[src/rtl/id_ex_stage_pkg.sv]
// ----------------------------------------------------------------------------
// id_ex_stage_pkg
// Shared CPU types for the ID/EX stage and its forwarding muxes.
//   Data / DataReg : XLEN-wide datapath values (combinational / registered)
//   Bool           : single-bit flag
//   RegAddr        : register-file address
//   ALUOp          : ALU operation encoding (ALU_ADD is the idle/reset op)
//   REG_ZERO       : address of the hard-wired zero register x0
// ----------------------------------------------------------------------------
package id_ex_stage_pkg;

    localparam int CPU_XLEN  = 32;
    localparam int CPU_REG_W = 5;

    typedef logic [CPU_XLEN-1:0]  Data;
    typedef logic [CPU_XLEN-1:0]  DataReg;
    typedef logic                 Bool;
    typedef logic [CPU_REG_W-1:0] RegAddr;

    typedef enum logic [2:0] {
        ALU_ADD  = 3'd0,
        ALU_SLL  = 3'd1,
        ALU_SLT  = 3'd2,
        ALU_SLTU = 3'd3,
        ALU_XOR  = 3'd4,
        ALU_SRL  = 3'd5,
        ALU_OR   = 3'd6,
        ALU_AND  = 3'd7
    } ALUOp;

    localparam RegAddr REG_ZERO = '0;

endpackage

[src/rtl/id_ex_stage_fwd_mux.sv]
// ----------------------------------------------------------------------------
// fwd_mux
// Selects the most recent value of one source register for the EX stage.
//   rs           : source register address latched in ID/EX
//   reg_val      : register-file value latched in ID/EX
//   mem_rd/mem_fwd_en/mem_result : EX/MEM forwarding source (highest priority)
//   wb_rd/wb_reg_write/wb_result : MEM/WB forwarding source
//   fwd_val      : forwarded operand
// x0 is never forwarded, so writes to x0 in flight cannot leak a nonzero value.
// ----------------------------------------------------------------------------
module fwd_mux #(
    parameter int XLEN  = 32,
    parameter int REG_W = 5
) (
    input  logic [REG_W-1:0] rs,
    input  logic [XLEN-1:0]  reg_val,
    input  logic [REG_W-1:0] mem_rd,
    input  logic             mem_fwd_en,
    input  logic [XLEN-1:0]  mem_result,
    input  logic [REG_W-1:0] wb_rd,
    input  logic             wb_reg_write,
    input  logic [XLEN-1:0]  wb_result,
    output logic [XLEN-1:0]  fwd_val
);

    logic rs_nonzero;
    logic mem_hit;
    logic wb_hit;

    assign rs_nonzero = (rs != '0);
    assign mem_hit    = mem_fwd_en   && (mem_rd == rs) && rs_nonzero;
    assign wb_hit     = wb_reg_write && (wb_rd  == rs) && rs_nonzero;

    // EX/MEM is younger than MEM/WB, so it wins when both match
    always_comb begin
        fwd_val = reg_val;
        if (mem_hit) begin
            fwd_val = mem_result;
        end else if (wb_hit) begin
            fwd_val = wb_result;
        end
    end

endmodule

[src/rtl/id_ex_stage.sv]
// ----------------------------------------------------------------------------
// id_ex_stage
// ID/EX pipeline register plus operand forwarding, directly ahead of the ALU.
//   clk, reset         : rising-edge clock, asynchronous active-high reset
//   id_*               : decoded instruction from the ID stage
//   mem_* / wb_*       : forwarding sources from EX/MEM and MEM/WB
//   flush              : kill the instruction entering EX (branch redirect)
//   stall_id           : load-use hazard, hold PC and IF/ID this cycle
//   ex_*               : registered instruction and forwarded ALU operands
// ----------------------------------------------------------------------------
module id_ex_stage
    import id_ex_stage_pkg::*;
#(
    parameter int XLEN  = 32,
    parameter int REG_W = 5
) (
    input  logic             clk,
    input  logic             reset,
    input  logic             id_valid,
    input  logic [XLEN-1:0]  id_pc,
    input  logic [REG_W-1:0] id_rs1,
    input  logic [REG_W-1:0] id_rs2,
    input  logic [REG_W-1:0] id_rd,
    input  logic [XLEN-1:0]  id_rs1_val,
    input  logic [XLEN-1:0]  id_rs2_val,
    input  logic [XLEN-1:0]  id_imm,
    input  logic             id_a_pc,
    input  logic             id_b_imm,
    input  ALUOp             id_alu_op,
    input  logic             id_alu_mod,
    input  logic             id_mem_read,
    input  logic             id_mem_write,
    input  logic             id_reg_write,
    input  logic [REG_W-1:0] mem_rd,
    input  logic             mem_fwd_en,
    input  logic [XLEN-1:0]  mem_result,
    input  logic [REG_W-1:0] wb_rd,
    input  logic             wb_reg_write,
    input  logic [XLEN-1:0]  wb_result,
    input  logic             flush,
    output logic             stall_id,
    output logic             ex_valid,
    output logic [XLEN-1:0]  ex_a,
    output logic [XLEN-1:0]  ex_b,
    output ALUOp             ex_alu_op,
    output logic             ex_alu_mod,
    output logic [XLEN-1:0]  ex_store_data,
    output logic [REG_W-1:0] ex_rd,
    output logic             ex_reg_write,
    output logic             ex_mem_read,
    output logic             ex_mem_write,
    output logic [XLEN-1:0]  ex_pc
);

    logic             valid_q;
    logic [XLEN-1:0]  pc_q;
    logic [REG_W-1:0] rs1_q;
    logic [REG_W-1:0] rs2_q;
    logic [REG_W-1:0] rd_q;
    logic [XLEN-1:0]  rs1_val_q;
    logic [XLEN-1:0]  rs2_val_q;
    logic [XLEN-1:0]  imm_q;
    logic             a_pc_q;
    logic             b_imm_q;
    ALUOp             alu_op_q;
    logic             alu_mod_q;
    logic             mem_read_q;
    logic             mem_write_q;
    logic             reg_write_q;
    logic [XLEN-1:0]  fwd_rs1;
    logic [XLEN-1:0]  fwd_rs2;

    // Load-use hazard: the load in EX has no data until MEM/WB, so a dependent
    // instruction in ID waits one cycle. Decode zeroes unused rs2, and the
    // rd!=0 term keeps that zero from ever matching.
    assign stall_id = valid_q && mem_read_q && (rd_q != '0) && id_valid &&
                      ((id_rs1 == rd_q) || (id_rs2 == rd_q));

    // Pipeline register. Flush and stall both insert a bubble; the data
    // fields of a bubble are left stale because nothing downstream uses them.
    always_ff @(posedge clk or posedge reset) begin
        if (reset) begin
            valid_q     <= 1'b0;
            pc_q        <= '0;
            rs1_q       <= '0;
            rs2_q       <= '0;
            rd_q        <= '0;
            rs1_val_q   <= '0;
            rs2_val_q   <= '0;
            imm_q       <= '0;
            a_pc_q      <= 1'b0;
            b_imm_q     <= 1'b0;
            alu_op_q    <= ALU_ADD;
            alu_mod_q   <= 1'b0;
            mem_read_q  <= 1'b0;
            mem_write_q <= 1'b0;
            reg_write_q <= 1'b0;
        end else if (flush || stall_id) begin
            valid_q     <= 1'b0;
            mem_read_q  <= 1'b0;
            mem_write_q <= 1'b0;
            reg_write_q <= 1'b0;
        end else begin
            valid_q     <= id_valid;
            pc_q        <= id_pc;
            rs1_q       <= id_rs1;
            rs2_q       <= id_rs2;
            rd_q        <= id_rd;
            rs1_val_q   <= id_rs1_val;
            rs2_val_q   <= id_rs2_val;
            imm_q       <= id_imm;
            a_pc_q      <= id_a_pc;
            b_imm_q     <= id_b_imm;
            alu_op_q    <= id_alu_op;
            alu_mod_q   <= id_alu_mod;
            mem_read_q  <= id_mem_read;
            mem_write_q <= id_mem_write;
            reg_write_q <= id_reg_write;
        end
    end

    fwd_mux #(.XLEN(XLEN), .REG_W(REG_W)) u_fwd_rs1 (
        .rs           (rs1_q),
        .reg_val      (rs1_val_q),
        .mem_rd       (mem_rd),
        .mem_fwd_en   (mem_fwd_en),
        .mem_result   (mem_result),
        .wb_rd        (wb_rd),
        .wb_reg_write (wb_reg_write),
        .wb_result    (wb_result),
        .fwd_val      (fwd_rs1)
    );

    fwd_mux #(.XLEN(XLEN), .REG_W(REG_W)) u_fwd_rs2 (
        .rs           (rs2_q),
        .reg_val      (rs2_val_q),
        .mem_rd       (mem_rd),
        .mem_fwd_en   (mem_fwd_en),
        .mem_result   (mem_result),
        .wb_rd        (wb_rd),
        .wb_reg_write (wb_reg_write),
        .wb_result    (wb_result),
        .fwd_val      (fwd_rs2)
    );

    assign ex_valid      = valid_q;
    assign ex_a          = a_pc_q  ? pc_q  : fwd_rs1;
    assign ex_b          = b_imm_q ? imm_q : fwd_rs2;
    assign ex_store_data = fwd_rs2;
    assign ex_alu_op     = alu_op_q;
    assign ex_alu_mod    = alu_mod_q;
    assign ex_rd         = rd_q;
    assign ex_pc         = pc_q;

    // Side effects are gated so a bubble or reset can never write anything
    assign ex_reg_write  = valid_q && reg_write_q;
    assign ex_mem_read   = valid_q && mem_read_q;
    assign ex_mem_write  = valid_q && mem_write_q;

endmodule

[config.mk]
export PLATFORM = ihp-sg13g2
export DESIGN_NAME = id_ex_stage
export DESIGN_NICKNAME = d
export VERILOG_FILES = /design/src/rtl/id_ex_stage_pkg.sv /design/src/rtl/id_ex_stage_fwd_mux.sv /design/src/rtl/id_ex_stage.sv
export SDC_FILE = /design/constraint.sdc
export NUM_CORES = 1
export LEC_CHECK = 0
export BUFFER_PORTS_ARGS = -buffer_cell sg13g2_buf_2
export CAP_MARGIN = 20
export CELL_PAD_IN_SITES_DETAIL_PLACEMENT = 0
export CELL_PAD_IN_SITES_GLOBAL_PLACEMENT = 1
export CORE_ASPECT_RATIO = 0.8
export CORE_MARGIN = 20
export CORE_UTILIZATION = 40
export CTS_BUF_LIST = sg13g2_buf_8 sg13g2_buf_16
export CTS_CLUSTER_SIZE = 7
export DETAILED_ROUTE_END_ITERATION = 10
export PLACE_DENSITY = 0.83
export SLEW_MARGIN = 20
export SYNTH_ARGS = -nofsm -noshare
export SYNTH_HDL_FRONTEND = slang
export SYNTH_SLANG_ARGS = --single-unit
[constraint.sdc]
create_clock -name clk -period 4.4 [get_ports clk]
set_input_delay 0.44 -clock clk [delete_from_list [all_inputs] [get_ports clk]]
set_output_delay 0.44 -clock clk [all_outputs]
set_load 0.01 [all_outputs]
# After elaboration in Yosys (flattened, before gate mapping)
# Index checks and enable logic that the tools add are counted.
# classes
reduce_logical,19
mux,10
eq_ne,6
# op_table
op,n
two-way mux 32 bit,6
equality test 5 bit,6
nonzero test 5 bit,3
logical AND 1 bit,14
two-way mux 1 bit,4
logical OR 1 bit,2
# word_totals
register_bits,153
wordCells,50
inputBits,232

# Depth between registers and ports, before layout
# Gate-level depths: netlist (run 1).
# logic_depth
depth_word,6
mapped_depth,8
depth_no_buf,5

# Modules after synthesis
# From an unflattened synthesis (run 1), not the netlist that was laid out.
# hier_totals
cells_unflattened,993
area_unflattened_um2,17645.6
# by_module_without_submodules
mod,instances,area_per_inst_um2,cells_per_inst
id_ex_stage,1,12388.7,435
fwd_mux,2,2628.5,279

# Worst setup path before layout (run 1)
# Ideal clock, no wire load.
# synth_path
path_type,input to output
from,in wb_rd[1]
to,out ex_b[0]
slack_ns,2.655
arrival_time_ns,1.305
n_path_buf,1
path_stages,6
cell_sequence,xor2_1 or2_1 nor4_2 buf_8 a221oi_1 o21ai_1
# synth_between
elab_chain_len,6
# synth_lines
item,line_no,source
"start, declared",id_ex_stage.sv:37,"input logic [REG_W-1:0] wb_rd,"
equality test 5 bit,id_ex_stage_fwd_mux.sv:32,assign wb_hit = wb_reg_write && (wb_rd == rs) && rs_nonzero;
logical AND 1 bit (2 in series),id_ex_stage_fwd_mux.sv:32,
two-way mux 32 bit,id_ex_stage_fwd_mux.sv:39,end else if (wb_hit) begin
two-way mux 32 bit,id_ex_stage_fwd_mux.sv:37,if (mem_hit) begin
two-way mux 32 bit,id_ex_stage.sv:148,assign ex_b = b_imm_q ? imm_q : fwd_rs2;
"end, declared",id_ex_stage.sv:44,"output logic [XLEN-1:0] ex_b,"
# No other way between the ends.

# Worst setup path after layout (run 1)
# layout_path
from,reg rs2_q[1]
to,out ex_b[12]
# layout_between
elab_chain_len,6
# layout_lines
item,line_no,source
"start, declared",id_ex_stage.sv:58,logic [REG_W-1:0] rs2_q;
"start signal, assigned",id_ex_stage.sv:107,rs2_q <= id_rs2;
equality test 5 bit,id_ex_stage_fwd_mux.sv:32,
logical AND 1 bit (2 in series),id_ex_stage_fwd_mux.sv:32,
two-way mux 32 bit,id_ex_stage_fwd_mux.sv:39,
two-way mux 32 bit (*),id_ex_stage_fwd_mux.sv:37,
two-way mux 32 bit (*),id_ex_stage.sv:148,
# Mark *: on every way between the ends. The rest lies on a longest branch, timed or not.

==> impl_metrics.env, run 1 <==
export IMPL_outcome="finished, violations left"
export IMPL_failed_checks="fanout limit"
export IMPL_ys_seq_area_frac=0.4672
export IMPL_cts_path_max_buffers=3
export IMPL_grt_pass1_vias=8644
export IMPL_grt_usage=0.1048
export IMPL_die_w_um=263.9
export IMPL_syn_nets=1103
export IMPL_synth_seq_cells=153
export IMPL_viasPerCell=5.865
export IMPL_hpwl_um=39550
export IMPL_max_slew_margin_rel=0.6848
export IMPL_skew_ns=0.004274
export IMPL_tightest_slew_ns=0.7904
export IMPL_port_buffers=373
export IMPL_cts_made_buffers=49
export IMPL_rsz0062_at_grt="no"
export IMPL_wl_metal2_um=22150
export IMPL_start_util=0.4125
export IMPL_synth_cell_types=28
export IMPL_core_um2=38890
export IMPL_p_leak_nw=1281
export IMPL_cts_max_level=5
export IMPL_required_ns=3.96
export IMPL_setup_viol=0
export IMPL_grt_pass1_wl_um=67870
export IMPL_layout_min_cycle_time_ns=2.680
export IMPL_grt_start_max_net_pins=17
export IMPL_wl_per_cell_um=35.24
export IMPL_io_pins=374
export IMPL_vias=7883
export IMPL_clk_pin_slew_ns=0.03
export IMPL_metal4_length_um=705
export IMPL_n_antenna_cell=0
export IMPL_nets=1571
export IMPL_max_freq_ghz=0.3731
export IMPL_fp_dieH_um=219.1
export IMPL_grt_ovfl_total=0
export IMPL_clock_latency_ns=0.37
export IMPL_post_place_ws_ns=1.658
export IMPL_cts_tree="done"
export IMPL_ant_nets=0
export IMPL_cellPowerDensity_nw_per_um2=207.4
export IMPL_period_share=0.6092
export IMPL_post_cts_resize_count=0
export IMPL_maxSlewViolCount=0
export IMPL_setup_slack_ns=1.720
export IMPL_drv_cap=0
export IMPL_synth_ff_type="dfrbpq_1"
export IMPL_netlist_area_leader_share=0.4672
export IMPL_drive_above_1_share=0.3229
export IMPL_wl_metal3_um=24500
export IMPL_postCtsSetupBuffers=0
export IMPL_fanout_violations=1
export IMPL_synth_warnings=1
export IMPL_cp_end_kind="output pin"
export IMPL_finalSetupTns_ns=0
export IMPL_worstPathMaxFanout=8
export IMPL_area_growth_pct=29.03
export IMPL_synth_most_common_cell="mux2_1"
export IMPL_syn_area_um2=16040
export IMPL_fp_dieArea_um2=57830
export IMPL_synth_area_per_cell_um2=18.42
export IMPL_start_kind="register"
export IMPL_syn_inst=871
export IMPL_synth_area_top_cells="dfrbpq_1 (47%), mux2_1 (20%), o21ai_1 (5.8%), inv_1 (3.8%), a21oi_1 (3.6%)"
export IMPL_gp_congestion=0.6275
export IMPL_ir_worst_vdd_uv=4214
export IMPL_wl_um=47360
export IMPL_drc_errors=0
export IMPL_hold_viol_final=0
export IMPL_worstSetupPathType="register to output pin"
export IMPL_hold_buffers=0
export IMPL_yosysTopAreaCell="dfrbpq_1"
export IMPL_cts_sinks=153
export IMPL_rows=46
export IMPL_hold_path_class="input port to register"
export IMPL_worstPathArrival_ns=2.24
export IMPL_first_iter_violations=359
export IMPL_antenna_found_initial=0
export IMPL_ys_top_cells_by_count="mux2_1 (173), dfrbpq_1 (153), inv_1 (111)"
export IMPL_nWellTaps=0
export IMPL_root_buffer="buf_8"
export IMPL_firstDrtPassIters=4
[placed cells by master, fill, tap and decap left out]
master,n
buf_2,375
mux2_1,173
dfrbpq_1,153
inv_1,118
buf_1,104
o21ai_1,102
a21oi_1,64
nand2b_1,37
a221oi_1,35
nand2_1,35
buf_8,33
nor3_1,32
xor2_1,19
buf_16,16
xnor2_1,9
nor2_1,8
and2_1,6
nor4_2,5
nor4_1,4
or2_1,3
mux2_2,3
nor2b_1,2
nand2_2,2
nand4_1,2
or4_1,2
nand3_1,1
a22oi_1,1
[cells by family after synthesis]
logic type	Yosys count	synth area share
simple gates	139	0.07928
flops	153	0.4672
compound gates	202	0.1262
mux	176	0.1994
buf+inv	173	0.1026
xor+xnor	28	0.02533
[final timing paths]
path | startpoint | end | slack (ns) | depth (start not counted)
max in group asynchronous | reset | rs1_val_q[29] | 2.87 | 7
setup reg to reg | ex_rd[4] | ex_pc[11] | 1.96 | 8
hold / removal | id_mem_read | mem_read_q | 0.22 | 3
min in group asynchronous | reset | rs2_val_q[7] | 0.52 | 2
hold reg to reg | imm_q[30] | imm_q[30] | 0.31 | 1
setup / recovery | rs2_q[1] | ex_b[12] | 1.72 | 9
[state kept, by name (all words and copies together), names as in the netlist]
name	cells
rs1_val_q	32
mem_read_q	1
rs1_q	5
rs2_q	5
ex_alu_mod	1
imm_q	32
ex_valid	1
ex_alu_op	3
rs2_val_q	32
ex_pc	32
reg_write_q	1
a_pc_q	1
mem_write_q	1
ex_rd	5
b_imm_q	1
[metal layers]
metal / GRT usage / vias up / part of all wire
Metal1: - / 4076 / -
Metal2: 0.2246 / 3675 / 0.47
Metal3: 0.1955 / 132 / 0.52
Metal4: 0.001124 / 0 / 0.015
Metal5: 0 / - / 0
[worst max-delay path: stages (launching register included)]
cell	delay, ns
dfrbpq_1	0.24
xor2_1	0.13
or2_1	0.15
nor4_2	0.26
buf_1	0.23
buf_1	0.22
buf_1	0.24
a221oi_1	0.15
o21ai_1	0.13
buf_2	0.11
[stage by stage]
step	total power, mW	utilization	instances	instance area, µm²	hold WS [ns]
final	4.294	0.5322	1344	20700	0.2198
after global routing	4.438	0.5322	1344	20700	0.1961
after CTS	4.303	0.5322	1344	20700	0.1944
after detailed placement	2.726	0.4926	1288	19160	0.3100
after global placement	2.719	0.4926	1288	19160	0.3087
after floorplan	2.445	-	871	16040	0.2990
[final cells by class]
class                           instances  area [µm²]
Fill cell                            2216       18190
Clock inverter                          7       38.10
Clock buffer                           49        1504
Timing Repair Buffer                  479        4157
Sequential cell                       153        7495
Inverter                              111       604.2
Multi-Input combinational cell        545        6902
[power by group]
group	internal, mW	switching, mW
sequential	2.01	0.0640
combinational	0.320	0.329
clock	1.08	0.493
(Power assumes the default switching activity.)
==> run 2, diff against run 1 <==
clock period = 2.8 ns   (was 4.4 ns; I/O delays follow)
==> impl_metrics.env, run 2 (synthesis results as in run 1) <==
export IMPL_cpPeakStageDelay_ns=0.27
export IMPL_period_share=0.8693
export IMPL_hpwl_um=40120
export IMPL_antenna_found_initial=0
export IMPL_skew_ns=0.004632
export IMPL_n_antenna_cell=0
export IMPL_nWellTaps=0
export IMPL_firstDrtPassIters=4
export IMPL_maxSlewViolCount=0
export IMPL_failed_checks="fanout limit"
export IMPL_drv_cap=0
export IMPL_p_leak_nw=1274
export IMPL_p_comb_frac=0.153
export IMPL_drc_errors=0
export IMPL_worstSetupPathDepth=9
export IMPL_wl_um=48160
export IMPL_ir_worst_vdd_uv=5454
export IMPL_rows=46
export IMPL_worstPathMaxFanout=8
export IMPL_rsz0062_at_grt="no"
export IMPL_vias=8067
export IMPL_worstSetupPathType="register to output pin"
export IMPL_root_buffer="buf_8"
export IMPL_area_growth_pct=30.34
export IMPL_crit_chain="xor2_1 > nor4_1 > and2_1 > buf_1 > buf_1 > buf_1 > a221oi_1 > o21ai_1 > buf_2"
export IMPL_fanout_violations=1
export IMPL_final_cell_mix="buf_2 (390), mux2_1 (173), dfrbpq_1 (153), inv_1 (117), o21ai_1 (102)"
export IMPL_cts_made_buffers=49
export IMPL_cts_tree="done"
export IMPL_viasPerCell=5.949
export IMPL_switchingPower_mw=1.394
export IMPL_rr_worst_depth=9
export IMPL_seqPwrFrac=0.481
export IMPL_grt_usage=0.1071
export IMPL_hold_viol_final=0
export IMPL_holdPathStages=3
export IMPL_gp_congestion=0.6255
export IMPL_final_common_cell="buf_2"
export IMPL_cts_path_max_buffers=3
export IMPL_cp_buffers_inverters=4
export IMPL_io_pins=374
export IMPL_finalPower_mw=6.760
export IMPL_fp_dieArea_um2=57830
export IMPL_wl_per_cell_um=35.52
export IMPL_cp_end_kind="output pin"
export IMPL_layout_min_cycle_time_ns=2.434
export IMPL_setup_viol=0
export IMPL_p_clk_frac=0.366
export IMPL_die_w_um=263.9
export IMPL_p_sw_frac=0.2062
export IMPL_hold_path_class="input port to register"
export IMPL_hp_start="id_mem_read"
export IMPL_grt_pass1_wl_um=69030
export IMPL_port_buffers=373
export IMPL_slowest_stage="nor4_1"
export IMPL_drive_above_1_share=0.3378
export IMPL_grt_pass1_vias=8862
export IMPL_reg2reg_slack_ns=0.84
export IMPL_grt_start_max_net_pins=17
export IMPL_cellPowerDensity_nw_per_um2=323.3
export IMPL_max_freq_ghz=0.4109
export IMPL_clk_pin_slew_ns=0.03
export IMPL_grt_ovfl_total=0
export IMPL_core_um2=38890
export IMPL_postCtsSetupBuffers=0
export IMPL_nets=1583
export IMPL_worstPathArrival_ns=2.15
export IMPL_cts_sinks=153
export IMPL_cp_top_family="buffers and inverters"
export IMPL_first_iter_violations=367
export IMPL_p_int_mw=5.365
export IMPL_start_kind="register"
export IMPL_max_slew_margin_rel=0.8315
export IMPL_finalSetupTns_ns=0
export IMPL_hold_buffers=0
export IMPL_crit_path_frequent_cell="buf_1"
export IMPL_nFillCells=2192
export IMPL_fp_dieH_um=219.1
export IMPL_outcome="finished, violations left"
export IMPL_cts_max_level=5
export IMPL_required_ns=2.52
export IMPL_tightest_slew_ns=0.4225
export IMPL_clock_latency_ns=0.37
export IMPL_post_cts_resize_count=0
export IMPL_holdPathEnd="mem_read_q"
export IMPL_ant_nets=0
export IMPL_timing_rr_end="imm_q[3]"
export IMPL_start_util=0.4125
export IMPL_timing_rr_start="ex_rd[4]"
[run 2: changes by cell type in the layout (fill, tap and decap cells not counted), sizes merged]
| cell | change |
|---|---|
| buf | +12 |
[run 2: worst min-delay path: stages]
cell and delay [ns]:
buf_2 0.06, inv_1 0.03, nor2_1 0.03
[run 2: area by class of cell]
type	instances	area, µm²	area share
sequential	153	7495	0.3584
multi-input combinational	545	6902	0.3301
timing repair buffer	491	4365	0.2088
clock buffer	49	1504	0.07193
inverter	111	606.0	0.02898
clock inverter	7	38.10	0.001822
[run 2: metal layers]
metal | track usage | vias up | routed length (µm)
Metal1 | - | 4095 | -
Metal2 | 0.2252 | 3772 | 21830
Metal3 | 0.2030 | 194 | 25150
Metal4 | 0.001724 | 6 | 1129
Metal5 | 0 | - | 40
[run 2: power groups by stage]
stage	logic (mW)	clock network, mW	registers (mW)
6_report	1.04	2.47	3.25
5_1_grt	1.12	2.61	3.27
4_1_cts	1.03	2.50	3.25
3_5_place_dp	1.03	0	3.27
3_3_place_gp	1.02	0	3.27
2_1_floorplan	0.573	0	3.25
[run 2: worst max path at each step]
stage	start	endpoint	slack (ns)
after floorplan	reset	a_pc_q	0.98
after global placement	mem_rd[3]	ex_b[14]	0.68
after detailed placement	mem_rd[3]	ex_b[11]	0.68
after CTS	rs2_q[3]	ex_b[11]	0.37
after global routing	rs2_q[3]	ex_b[11]	0.16
final	rs2_q[3]	ex_b[10]	0.37
[run 2: stage by stage]
step	worst slack [ns]	std cells	utilization	area [µm²]	hold slack (ns)
final	0.3660	1356	0.5376	20910	0.05645
after CTS	0.3650	1356	0.5376	20910	0.02801
after global placement	0.6790	1299	0.4978	19360	0.3081
after global routing	0.1642	1356	0.5376	20910	0.02953
after detailed placement	0.6809	1300	0.4980	19370	0.3100
after floorplan	0.9828	871	-	16040	0.2990
